### config.mk
export PLATFORM = asap7
export DESIGN_NAME = pattern_scan_ctrl
export DESIGN_NICKNAME = d
export VERILOG_FILES = /design/src/rtl/pattern_scan_ctrl.sv
export SDC_FILE = /design/constraint.sdc
export NUM_CORES = 1
export LEC_CHECK = 0
export BUFFER_PORTS_ARGS = -buffer_cell BUFx4_ASAP7_75t_R
export CAP_MARGIN = 25
export CORE_UTILIZATION = 35
export CORNER = TC
export DETAILED_ROUTE_END_ITERATION = 6
export PLACE_DENSITY = 0.58
export SLEW_MARGIN = 5
export SYNTH_ARGS = -nofsm -noshare
export SYNTH_HDL_FRONTEND = slang
export SYNTH_SLANG_ARGS = --single-unit
### constraint.sdc
# times in ps, capacitances in fF
create_clock -name clk -period 330 [get_ports clk]
set_clock_uncertainty 20 [all_clocks]
set_input_delay 16.5 -clock clk [delete_from_list [all_inputs] [get_ports clk]]
set_output_delay 16.5 -clock clk [all_outputs]
set_load 2 [all_outputs]
### src/rtl/pattern_scan_ctrl.sv
// -----------------------------------------------------------------------------
// pattern_scan_ctrl
//
// Purpose:
//   Word-level scan controller wrapped around a programmable serial pattern
//   detector. A parallel word is accepted through a start/busy/done handshake.
//   The word is shifted out MSB-first, one bit per clock, into the embedded
//   detector. Matches are counted in either overlapping or non-overlapping
//   mode. The position of the first match is also recorded.
//
// Parameters:
//   WIDTH    bits per scanned word (>= PLEN)
//   PLEN     pattern length in bits (2..8)
//   PATTERN  target pattern; its MSB lines up with the earliest received bit
//   CW       width of count / first_pos
//
// Ports:
//   clk        in   1      rising-edge clock
//   reset      in   1      synchronous, active-low reset
//   start      in   1      scan request, sampled only while idle
//   word       in   WIDTH  word to scan, captured with an accepted start
//   overlap    in   1      1 = overlapping matches, captured with start
//   busy       out  1      high from acceptance through the done cycle
//   done       out  1      one-cycle pulse, results valid
//   hit        out  1      one-cycle pulse one cycle after a match-completing bit
//   found      out  1      at least one match in the last scan
//   count      out  CW     number of matches in the last scan
//   first_pos  out  CW     index (0 = MSB) of the last bit of the first match
// -----------------------------------------------------------------------------
module pattern_scan_ctrl #(
   parameter int                WIDTH   = 16,
   parameter int                PLEN    = 4,
   parameter logic [PLEN-1:0]   PATTERN = 4'b1010,
   parameter int                CW      = $clog2(WIDTH+1)
) (
   input  logic             clk,
   input  logic             reset,
   input  logic             start,
   input  logic [WIDTH-1:0] word,
   input  logic             overlap,
   output logic             busy,
   output logic             done,
   output logic             hit,
   output logic             found,
   output logic [CW-1:0]    count,
   output logic [CW-1:0]    first_pos
);

   // Valid-bit counter only needs to reach PLEN, where it saturates.
   localparam int            VW       = $clog2(PLEN+1);
   localparam logic [VW-1:0] PLEN_V   = VW'(PLEN);
   localparam logic [VW-1:0] PLEN_M1  = VW'(PLEN-1);
   localparam logic [CW-1:0] LAST_IDX = CW'(WIDTH-1);

   typedef enum logic [1:0] {
      S_IDLE,
      S_SCAN,
      S_DONE
   } state_t;

   // ---------------------------------------------------------------------------
   // State
   // ---------------------------------------------------------------------------
   state_t              state_q,  state_d;
   logic [WIDTH-1:0]    shreg_q,  shreg_d;
   logic                ovl_q,    ovl_d;
   logic [PLEN-2:0]     hist_q,   hist_d;
   logic [VW-1:0]       vcnt_q,   vcnt_d;
   logic [CW-1:0]       idx_q,    idx_d;
   logic [CW-1:0]       count_q,  count_d;
   logic                found_q,  found_d;
   logic [CW-1:0]       fpos_q,   fpos_d;
   logic                hit_q,    hit_d;
   logic                busy_q,   busy_d;
   logic                done_q,   done_d;

   // Detector datapath for the current bit
   logic                b;
   logic [PLEN-1:0]     win;
   logic                match;
   logic [VW-1:0]       vcnt_inc;

   // ---------------------------------------------------------------------------
   // State register
   // ---------------------------------------------------------------------------
   always_ff @(posedge clk) begin
      if (!reset) begin
         state_q <= S_IDLE;
         shreg_q <= '0;
         ovl_q   <= 1'b0;
         hist_q  <= '0;
         vcnt_q  <= '0;
         idx_q   <= '0;
         count_q <= '0;
         found_q <= 1'b0;
         fpos_q  <= '0;
         hit_q   <= 1'b0;
         busy_q  <= 1'b0;
         done_q  <= 1'b0;
      end else begin
         state_q <= state_d;
         shreg_q <= shreg_d;
         ovl_q   <= ovl_d;
         hist_q  <= hist_d;
         vcnt_q  <= vcnt_d;
         idx_q   <= idx_d;
         count_q <= count_d;
         found_q <= found_d;
         fpos_q  <= fpos_d;
         hit_q   <= hit_d;
         busy_q  <= busy_d;
         done_q  <= done_d;
      end
   end

   // ---------------------------------------------------------------------------
   // Next-state and datapath
   // ---------------------------------------------------------------------------
   always_comb begin
      state_d = state_q;
      shreg_d = shreg_q;
      ovl_d   = ovl_q;
      hist_d  = hist_q;
      vcnt_d  = vcnt_q;
      idx_d   = idx_q;
      count_d = count_q;
      found_d = found_q;
      fpos_d  = fpos_q;
      hit_d   = 1'b0;

      // Bit under test is always the shift register MSB; the window is the
      // last PLEN-1 retained bits followed by this one.
      b        = shreg_q[WIDTH-1];
      win      = {hist_q, b};
      vcnt_inc = (vcnt_q == PLEN_V) ? vcnt_q : vcnt_q + VW'(1);
      // vcnt_q counts bits already in the history, so PLEN-1 of them plus
      // the current bit make a full window.
      match    = (state_q == S_SCAN) && (win == PATTERN) && (vcnt_q >= PLEN_M1);

      case (state_q)
         S_IDLE: begin
            if (start) begin
               shreg_d = word;
               ovl_d   = overlap;
               hist_d  = '0;
               vcnt_d  = '0;
               idx_d   = '0;
               count_d = '0;
               found_d = 1'b0;
               fpos_d  = '0;
               state_d = S_SCAN;
            end
         end

         S_SCAN: begin
            shreg_d = {shreg_q[WIDTH-2:0], 1'b0};
            idx_d   = idx_q + CW'(1);
            hist_d  = win[PLEN-2:0];
            vcnt_d  = vcnt_inc;
            if (match) begin
               count_d = count_q + CW'(1);
               hit_d   = 1'b1;
               if (!found_q) begin
                  found_d = 1'b1;
                  fpos_d  = idx_q;
               end
               // Non-overlapping: forget the matched bits so the next match
               // must be built entirely from fresh input.
               if (!ovl_q) begin
                  hist_d = '0;
                  vcnt_d = '0;
               end
            end
            if (idx_q == LAST_IDX) begin
               state_d = S_DONE;
            end
         end

         S_DONE: begin
            state_d = S_IDLE;
         end

         default: begin
            state_d = S_IDLE;
         end
      endcase

      // Handshake outputs are registered copies of the upcoming state so that
      // busy/done line up with the state they describe.
      busy_d = (state_d != S_IDLE);
      done_d = (state_d == S_DONE);
   end

   // ---------------------------------------------------------------------------
   // Outputs (all registered)
   // ---------------------------------------------------------------------------
   assign busy      = busy_q;
   assign done      = done_q;
   assign hit       = hit_q;
   assign found     = found_q;
   assign count     = count_q;
   assign first_pos = fpos_q;

endmodule

==> out/qor.txt, run 1 <==
Max FO, Critical Path: 17
postcts setup bufs: 0
CP startpoint kind: register
number of max-cap violations: 0
Fillers: 446
Fin Hold WS: 6.861 ps
Tot GR Track Use: 5.549%
Post-Syn Nets: 265
Top Ports: 34
Synth Instances: 245
commonest non-fill, non-tap cell in the layout: DFFHQNx1
htree depth: 2
# rows: 34
sequential area share after synthesis: 41.69%
Num CTS Buffers: 5
clk root buf: BUFx2
Die Y: 11.27 um
Final Hold Violating Endpoints: 0
CTS sink count: 43
RSZ-0062 raised after global routing: no
syn_area_per_cell: 0.1228 sq um
final period utilization: 87.60%
Total Routed Length: 556 um
Seq cells post-synth: 43
Data arrival, critical path: 313 ps
Worst Tran Pin Value: 75.85 ps
port bufs: 33
Worst EP required: 354 ps
core area: 84.77 sq um
most frequent cells in the layout: 43 x DFFHQNx1, 39 x INVx1, 33 x BUFx4, 32 x BUFx2, 23 x AND2x2
Setup violations, final: 0
Vias per Instance: 6.118
GR Layer Usage M2: 12.54%
placed inst area: 34.80 sq um
Detailed Place HPWL: 384.3 um
cts-stage hold buffer count: 26
Hold Path Class: in -> reg
DRT iter0 DRCs: 60
Layout Cells excl Fill: 372
Syn-to-layout area delta: 24.77%
M3 Usage GRT: 11.00%
vias: 2276
total gr overflow: 0
die footprint: 127.0 sq um
post-synth top area cell: DFFHQNx1
Slew headroom: 76.30%
global-route layer with the greatest usage: M2
Synth Warn #: 1
clock-pin slew of the registers on the worst-case setup and hold paths: 40 ps
CTS tree: done
first-pass GRT wire length: 918 um
worst setup margin: 40.93 ps
share of the synthesized area in the top cell type: 41.69%
WS Path Type: reg -> reg
Synth Cell Area: 30.08 sq um
CP endpoint kind: register
largest net degree at the start of global routing: 35
WL per Instance: 1.495 um
Final Slew Violations: 0
Peak Freq: 3459 MHz
RD Place Congestion: 0.5084
Final ANT Viol Nets: 0
share of layout cells above drive strength 1: 40.79%
outcome: finished, final reports clean
post-route cell area: 37.53 sq um
post-cts gate resize count: 0
Worst-Skew Late Latency: 54 ps
vias in the first global route: 2144
Netlist cell types: 26
setup TNS: 0 ps
minimum clock period: 289.1 ps
n_diodes: 0
CTS Buffer Depth: 2
Pleak: 34.20 nW
Synth area leaders: DFFHQNx1 42%, AND2x2 6.7%, AO32x1 6.2%
drt drc: 0
maximum vdd drop: 1710 uV
final net count: 323
Setup Slack @ Placement: 57.42 ps
Starting Density: 35.48%
Pwr per Cell Area: 8051 mW/mm^2
dpl cells: 337
TritonRoute pass-1 iters: 3
grt M4 use: 1.679%
Die X: 11.27 um
layer usage:
metal / up-vias / wire length (um)
M1: 960 / -
M2: 1190 / 231
M3: 96 / 265
M4: 30 / 36
M5: 0 / 22
M6: 0 / 0
M7: - / 0
where the power goes:
group / internal [mW] / total [mW] / switching (mW)
logic: 0.0282 / 0.0527 / 0.0245
registers: 0.161 / 0.164 / 0.00355
clock network: 0.0349 / 0.0852 / 0.0503
path summary, 6_finish.rpt:
path,startpoint,endpoint,slack [ps],cells after the start
max,done$_SDFF_PN0_,shreg_q[1]$_SDFFE_PN0P_,41,6
max reg2reg,done$_SDFF_PN0_,shreg_q[1]$_SDFFE_PN0P_,41,6
min,start,found$_SDFFE_PN0P_,7,5
min reg2reg,first_pos[0]$_SDFFE_PN0P_,first_pos[0]$_SDFFE_PN0P_,46,2
cell usage after synthesis:
| master | number |
|---|---|
| AO32x1 | 16 |
| NAND2x2 | 2 |
| OA21x2 | 13 |
| OR4x1 | 10 |
| AND3x1 | 9 |
| NOR3x1 | 1 |
| AOI21x1 | 8 |
| INVx1 | 39 |
| NAND2x1 | 4 |
| AO21x1 | 21 |
| BUFx3 | 3 |
| BUFx2 | 11 |
| AND4x2 | 1 |
| OA211x2 | 5 |
| INVx2 | 2 |
| OR2x2 | 3 |
| AND2x2 | 23 |
| AO21x2 | 1 |
| DFFHQNx1 | 43 |
| AND5x1 | 1 |
| OA31x2 | 1 |
| AO221x1 | 1 |
| AO22x1 | 2 |
| AND4x1 | 5 |
| OR3x1 | 10 |
| NOR2x1 | 10 |
registers in the layout (all words and copies together), names as in the netlist, 3 cells and up:
name       flops
count          5
first_pos      5
hist_q         3
idx_q          5
shreg_q       16
vcnt_q         3
through the flow:
step	utilization (%)	total power, mW
floorplan	-	0.2086
global route	44.27	0.3125
finish	44.27	0.3021
CTS	44.19	0.3042
global placement	41.06	0.2184
detailed placement	41.06	0.2185
cell type report:
cell class,count,area (sq um),area share (%)
multi-input combinational,147,14.65,39.04
clock inverter,1,0.07290,0.1943
tap,68,1.983,5.284
inverter,41,1.823,4.856
timing repair buffer,65,5.774,15.38
sequential,43,12.54,33.41
clock buffer,7,0.6853,1.826
cells by family after synthesis:
| logic type | after synthesis | synth area share, % |
|---|---|---|
| AND/OR/NAND/NOR | 79 | 24.53 |
| flip-flops | 43 | 41.69 |
| AO/OA/AOI/OAI | 68 | 24.19 |
| buffers and inverters | 55 | 9.598 |
critical path, stage by stage, from the launching register on:
cell and delay [ps]:
DFFHQNx1 82, AND2x2 37, NAND2x2 15, AND2x2 45
AO221x1 37, AND2x2 20, BUFx2 17
No activity file was read; power rests on OpenSTA's default activity.
==> run 2: changes to the inputs <==
Settings changed: HOLD_SLACK_MARGIN from default to 15.0.
Clock period 330 ps to 370 ps, I/O delays scaled along.
==> out/qor.txt, run 2 (synthesized netlist as in run 1, its figures left out) <==
outcome: finished, final reports clean
largest net degree at the start of global routing: 28
TritonRoute pass-1 iters: 3
CTS tree: done
reg2reg path depth: 6
Sequential Area: 12.54 sq um
crit path launch: state_q[0]$_SDFF_PN0_
Worst EP required: 392 ps
FF-to-FF End: shreg_q[1]$_SDFFE_PN0P_
Top Ports: 34
Die X: 11.27 um
register with the most flip-flops: shreg_q
CP Buf/Inv Count: 2
Final Slew Violations: 0
CTS Buffer Depth: 2
RSZ-0062 raised after global routing: no
CP endpoint kind: register
crit path cell chain: INVx2, NAND2x2, AND2x2, AO221x1, AND2x2, BUFx2
share of layout cells above drive strength 1: 41.75%
total gr overflow: 0
Hold Path Class: in -> reg
commonest non-fill, non-tap cell in the layout: DFFHQNx1
post-cts gate resize count: 0
Top delay family on crit path: simple AND/OR/NAND/NOR gates
htree depth: 2
final period utilization: 87.06%
Clock power frac: 22.8%
Worst-Skew Late Latency: 54 ps
die footprint: 127.0 sq um
switch share: 26.32%
port bufs: 33
Total Routed Length: 593 um
Reg2Reg Launch Point: state_q[0]$_SDFF_PN0_
Pint: 0.1856 mW
dpl cells: 335
postcts setup bufs: 0
Detailed Place HPWL: 389.8 um
clk root buf: BUFx2
Fillers: 458
WL per Instance: 1.573 um
# rows: 34
CP max stage cell: DFFHQNx1
Max FO, Critical Path: 17
Setup violations, final: 0
maximum vdd drop: 1705 uV
reg2reg setup slack: 48 ps
WS Path Type: reg -> reg
CTS sink count: 43
core area: 84.77 sq um
highest cell delay on the worst timing path: 73 ps
n_diodes: 0
RD Place Congestion: 0.5030
clock-pin slew of the registers on the worst-case setup and hold paths: 36 ps
Final ANT Viol Nets: 0
Pleak: 34.08 nW
Slew headroom: 71.43%
first-pass GRT wire length: 919 um
Vias per Instance: 6.337
CP startpoint kind: register
Gate power share: 19.0%
vias in the first global route: 2124
Syn-to-layout area delta: 25.30%
CP endpoint: shreg_q[1]$_SDFFE_PN0P_
minimum clock period: 322.1 ps
Final Hold Violating Endpoints: 0
Tot GR Track Use: 5.700%
multi-input logic area: 14.65 sq um
DRT iter0 DRCs: 62
Psw: 0.06633 mW
Flop pwr share: 58.2%
Crit path depth: 6
setup TNS: 0 ps
cts-stage hold buffer count: 29
Pwr per Cell Area: 6686 mW/mm^2
Starting Density: 35.48%
Layout Cells excl Fill: 377
drt drc: 0
Data arrival, critical path: 344 ps
Worst Tran Pin Value: 91.41 ps
CP most frequent cell: AND2x2
most frequent cells in the layout: 43 x DFFHQNx1, 42 x BUFx2, 39 x INVx1, 33 x BUFx4, 23 x AND2x2
number of max-cap violations: 0
max reg flops: 16
Peak Freq: 3104 MHz
Num CTS Buffers: 5
vias: 2389
final net count: 330
Die Y: 11.27 um
run 2: area by class of cell:
cell class              count  area share [%]
multi-input cells         147           38.88
flip-flops and latches     43           33.27
repair buffers             72           16.60
well taps                  68           5.261
inverters                  41           4.836
clock buffers               6           1.161
run 2: worst register-to-register path, stage by stage, from the launching register on:
cell	delay (ps)
DFFHQNx1	73
INVx2	35
NAND2x2	49
AND2x2	58
AO221x1	39
AND2x2	20
BUFx2	17
run 2: metal layers:
layer  vias up  track usage, %  wire length [um]
M1         972               -                 -
M2        1279           12.72               234
M3          99           10.87               284
M4          39           1.905                36
M5           0           2.446                37
M6           0               0                 0
M7           -               0                 0
run 2: worst min path at each step:
stage | start | endpoint | slack [ps] | cells after the start
global placement | word[0] | shreg_q[0]$_SDFFE_PN0P_ | 34 | 3
floorplan | word[0] | shreg_q[0]$_SDFFE_PN0P_ | 8 | 2
global route | word[4] | shreg_q[4]$_SDFFE_PN0P_ | 15 | 5
CTS | word[6] | shreg_q[6]$_SDFFE_PN0P_ | 15 | 5
finish | word[7] | shreg_q[7]$_SDFFE_PN0P_ | 18 | 5
detailed placement | word[0] | shreg_q[0]$_SDFFE_PN0P_ | 35 | 3
run 2: power groups by stage:
stage / clock, mW / sequential [mW] / combinational, mW
2_1_floorplan: 0 / 0.152 / 0.0341
3_3_place_gp: 0 / 0.153 / 0.0413
3_5_place_dp: 0 / 0.153 / 0.0413
4_1_cts: 0.0588 / 0.147 / 0.0467
5_1_grt: 0.0626 / 0.147 / 0.0505
6_report: 0.0574 / 0.147 / 0.0480
run 2: stage by stage:
step                util [%]  power, mW  setup WS, ps  area (sq um)  hold WS [ps]
floorplan                  -     0.1861         121.7         30.08         8.479
global placement       40.85     0.1941         71.87         34.63         34.28
detailed placement     40.85     0.1940         68.88         34.63         34.60
CTS                    43.86     0.2522         51.34         37.18         15.21
global route           44.46     0.2600         33.51         37.69         15.04
finish                 44.46     0.2520         47.86         37.69         18.32
==> run 3: changes to the inputs <==
Settings changed: BUFFER_PORTS_ARGS -buffer_cell BUFx4_ASAP7_75t_R to -buffer_cell BUFx3_ASAP7_75t_R, CELL_PAD_IN_SITES_DETAIL_PLACEMENT from default to 1, CELL_PAD_IN_SITES_GLOBAL_PLACEMENT from default to 2, PLACE_DENSITY 0.58 to default, PLACE_DENSITY_LB_ADDON from default to 0.1.
==> out/qor.txt, run 3 (synthesized netlist as in run 1, its figures left out) <==
Tot GR Track Use: 6.592%
Worst Tran Pin Value: 90.42 ps
share of layout cells above drive strength 1: 44.10%
CTS tree: done
Final Hold Violating Endpoints: 0
CTS Buffer Depth: 2
Fillers: 599
total gr overflow: 0
maximum vdd drop: 2930 uV
Num CTS Buffers: 5
vias: 2425
TritonRoute pass-1 iters: 4
core area: 84.77 sq um
Slew headroom: 71.74%
Top delay family on crit path: simple AND/OR/NAND/NOR gates
DR WL M3: 300 um
commonest non-fill, non-tap cell in the layout: BUFx2
Pint: 0.2200 mW
minimum clock period: 337.9 ps
Hold Path Class: in -> reg
setup TNS: 0 ps
Setup Slack @ Placement: 63.56 ps
max reg flops: 16
# rows: 34
Worst-Skew Late Latency: 56 ps
Pleak: 35.11 nW
htree depth: 2
Clock power frac: 33.1%
Detailed Place HPWL: 427.3 um
placed inst area: 34.15 sq um
Gate power share: 17.0%
WL per Instance: 1.631 um
Pwr per Cell Area: 7599 mW/mm^2
highest cell delay on the worst timing path: 75 ps
Top Ports: 34
final net count: 341
drt drc: 0
post-route cell area: 38.61 sq um
clock-pin slew of the registers on the worst-case setup and hold paths: 42 ps
clk root buf: BUFx2
Psw: 0.07330 mW
Setup violations, final: 0
Data arrival, critical path: 368 ps
register with the most flip-flops: shreg_q
Peak Freq: 2959 MHz
RSZ-0062 raised after global routing: no
Sequential Area: 12.54 sq um
Die Y: 11.27 um
worst setup margin: 32.06 ps
Final Slew Violations: 0
number of max-cap violations: 0
n_diodes: 0
Die X: 11.27 um
CP Buf/Inv Count: 3
most frequent cells in the layout: 52 x BUFx2, 43 x DFFHQNx1, 39 x INVx1, 36 x BUFx3, 23 x AND2x2
postcts setup bufs: 0
multi-input logic area: 14.65 sq um
Final ANT Viol Nets: 0
Starting Density: 35.48%
switch share: 24.98%
RD Place Congestion: 0.4913
final period utilization: 91.33%
Max FO, Critical Path: 17
Syn-to-layout area delta: 28.35%
CP max stage cell: DFFHQNx1
Flop pwr share: 49.9%
CP startpoint kind: register
DRT M2 WL: 275 um
DRT iter0 DRCs: 46
first-pass GRT wire length: 1068 um
WS Path Type: reg -> reg
crit path cell chain: INVx2, NAND2x2, AND2x2, AO221x1, BUFx2, AND2x2, BUFx2
largest net degree at the start of global routing: 27
CTS sink count: 43
vias in the first global route: 2409
Vias per Instance: 6.218
port bufs: 33
CP endpoint kind: register
outcome: finished, final reports clean
WL M4: 36 um
Top Layer Used: M5
Worst EP required: 400 ps
die footprint: 127.0 sq um
Total Routed Length: 636 um
-- run 3: cell count changes in the layout (fill, tap and decap cells not counted), sizes merged --
| cell | previous run | this run |
|---|---|---|
| BUF | 78 | 91 |
-- run 3: power groups by stage --
| stage | Clock (mW) | Combinational (mW) | Sequential, mW |
|---|---|---|---|
| 2_1_floorplan | 0 | 0.0341 | 0.152 |
| 3_3_place_gp | 0 | 0.0413 | 0.153 |
| 3_5_place_dp | 0 | 0.0411 | 0.153 |
| 4_1_cts | 0.0989 | 0.0501 | 0.147 |
| 5_1_grt | 0.103 | 0.0528 | 0.147 |
| 6_report | 0.0970 | 0.0499 | 0.146 |
-- run 3: path summary, 6_finish.rpt --
| kind | start | end | slack, ps | cells past startpoint |
|---|---|---|---|---|
| hold / removal | overlap | ovl_q$_SDFFE_PN0P_ | 19 | 5 |
| setup / recovery | state_q[0]$_SDFF_PN0_ | shreg_q[1]$_SDFFE_PN0P_ | 32 | 7 |
| hold reg to reg | first_pos[4]$_SDFFE_PN0P_ | first_pos[4]$_SDFFE_PN0P_ | 45 | 2 |
| setup reg to reg | state_q[0]$_SDFF_PN0_ | shreg_q[1]$_SDFFE_PN0P_ | 32 | 7 |
-- run 3: worst register-to-register path, stage delays in order, from the launching register on --
cell and delay, ps:
DFFHQNx1 75, INVx2 36, NAND2x2 50, AND2x2 59, AO221x1 40, BUFx2 18
AND2x2 18, BUFx2 17
-- run 3: stage by stage --
| stage | utilization [%] | hold WS, ps | total power, mW | std cells |
|---|---|---|---|---|
| finish | 45.55 | 19.02 | 0.2934 | 390 |
| global route | 45.55 | 16.19 | 0.3024 | 390 |
| CTS | 45.55 | 16.68 | 0.2955 | 390 |
| detailed placement | 40.28 | 25.70 | 0.1939 | 335 |
| global placement | 40.28 | 25.59 | 0.1941 | 335 |
| floorplan | - | 8.479 | 0.1861 | 245 |
-- run 3: per-layer routing --
layer / global-route usage, % / vias to the layer above
M7: 0 / -
M6: 0 / 0
M5: 2.011 / 0
M4: 1.970 / 31
M3: 12.65 / 100
M2: 15.59 / 1298
M1: - / 996
-- run 3: timing repair --
item	in CTS	in global routing
gates resized for setup	0	0
hold buffers	47	0
endpoints found under the hold margin	34	0
-- run 3: area by class of cell --
class,count,area share (%)
Sequential cell,43,32.48
Clock buffer,8,2.681
Tap cell,68,5.136
Multi-Input combinational cell,147,37.95
Inverter,41,4.721
Timing Repair Buffer,83,17.03
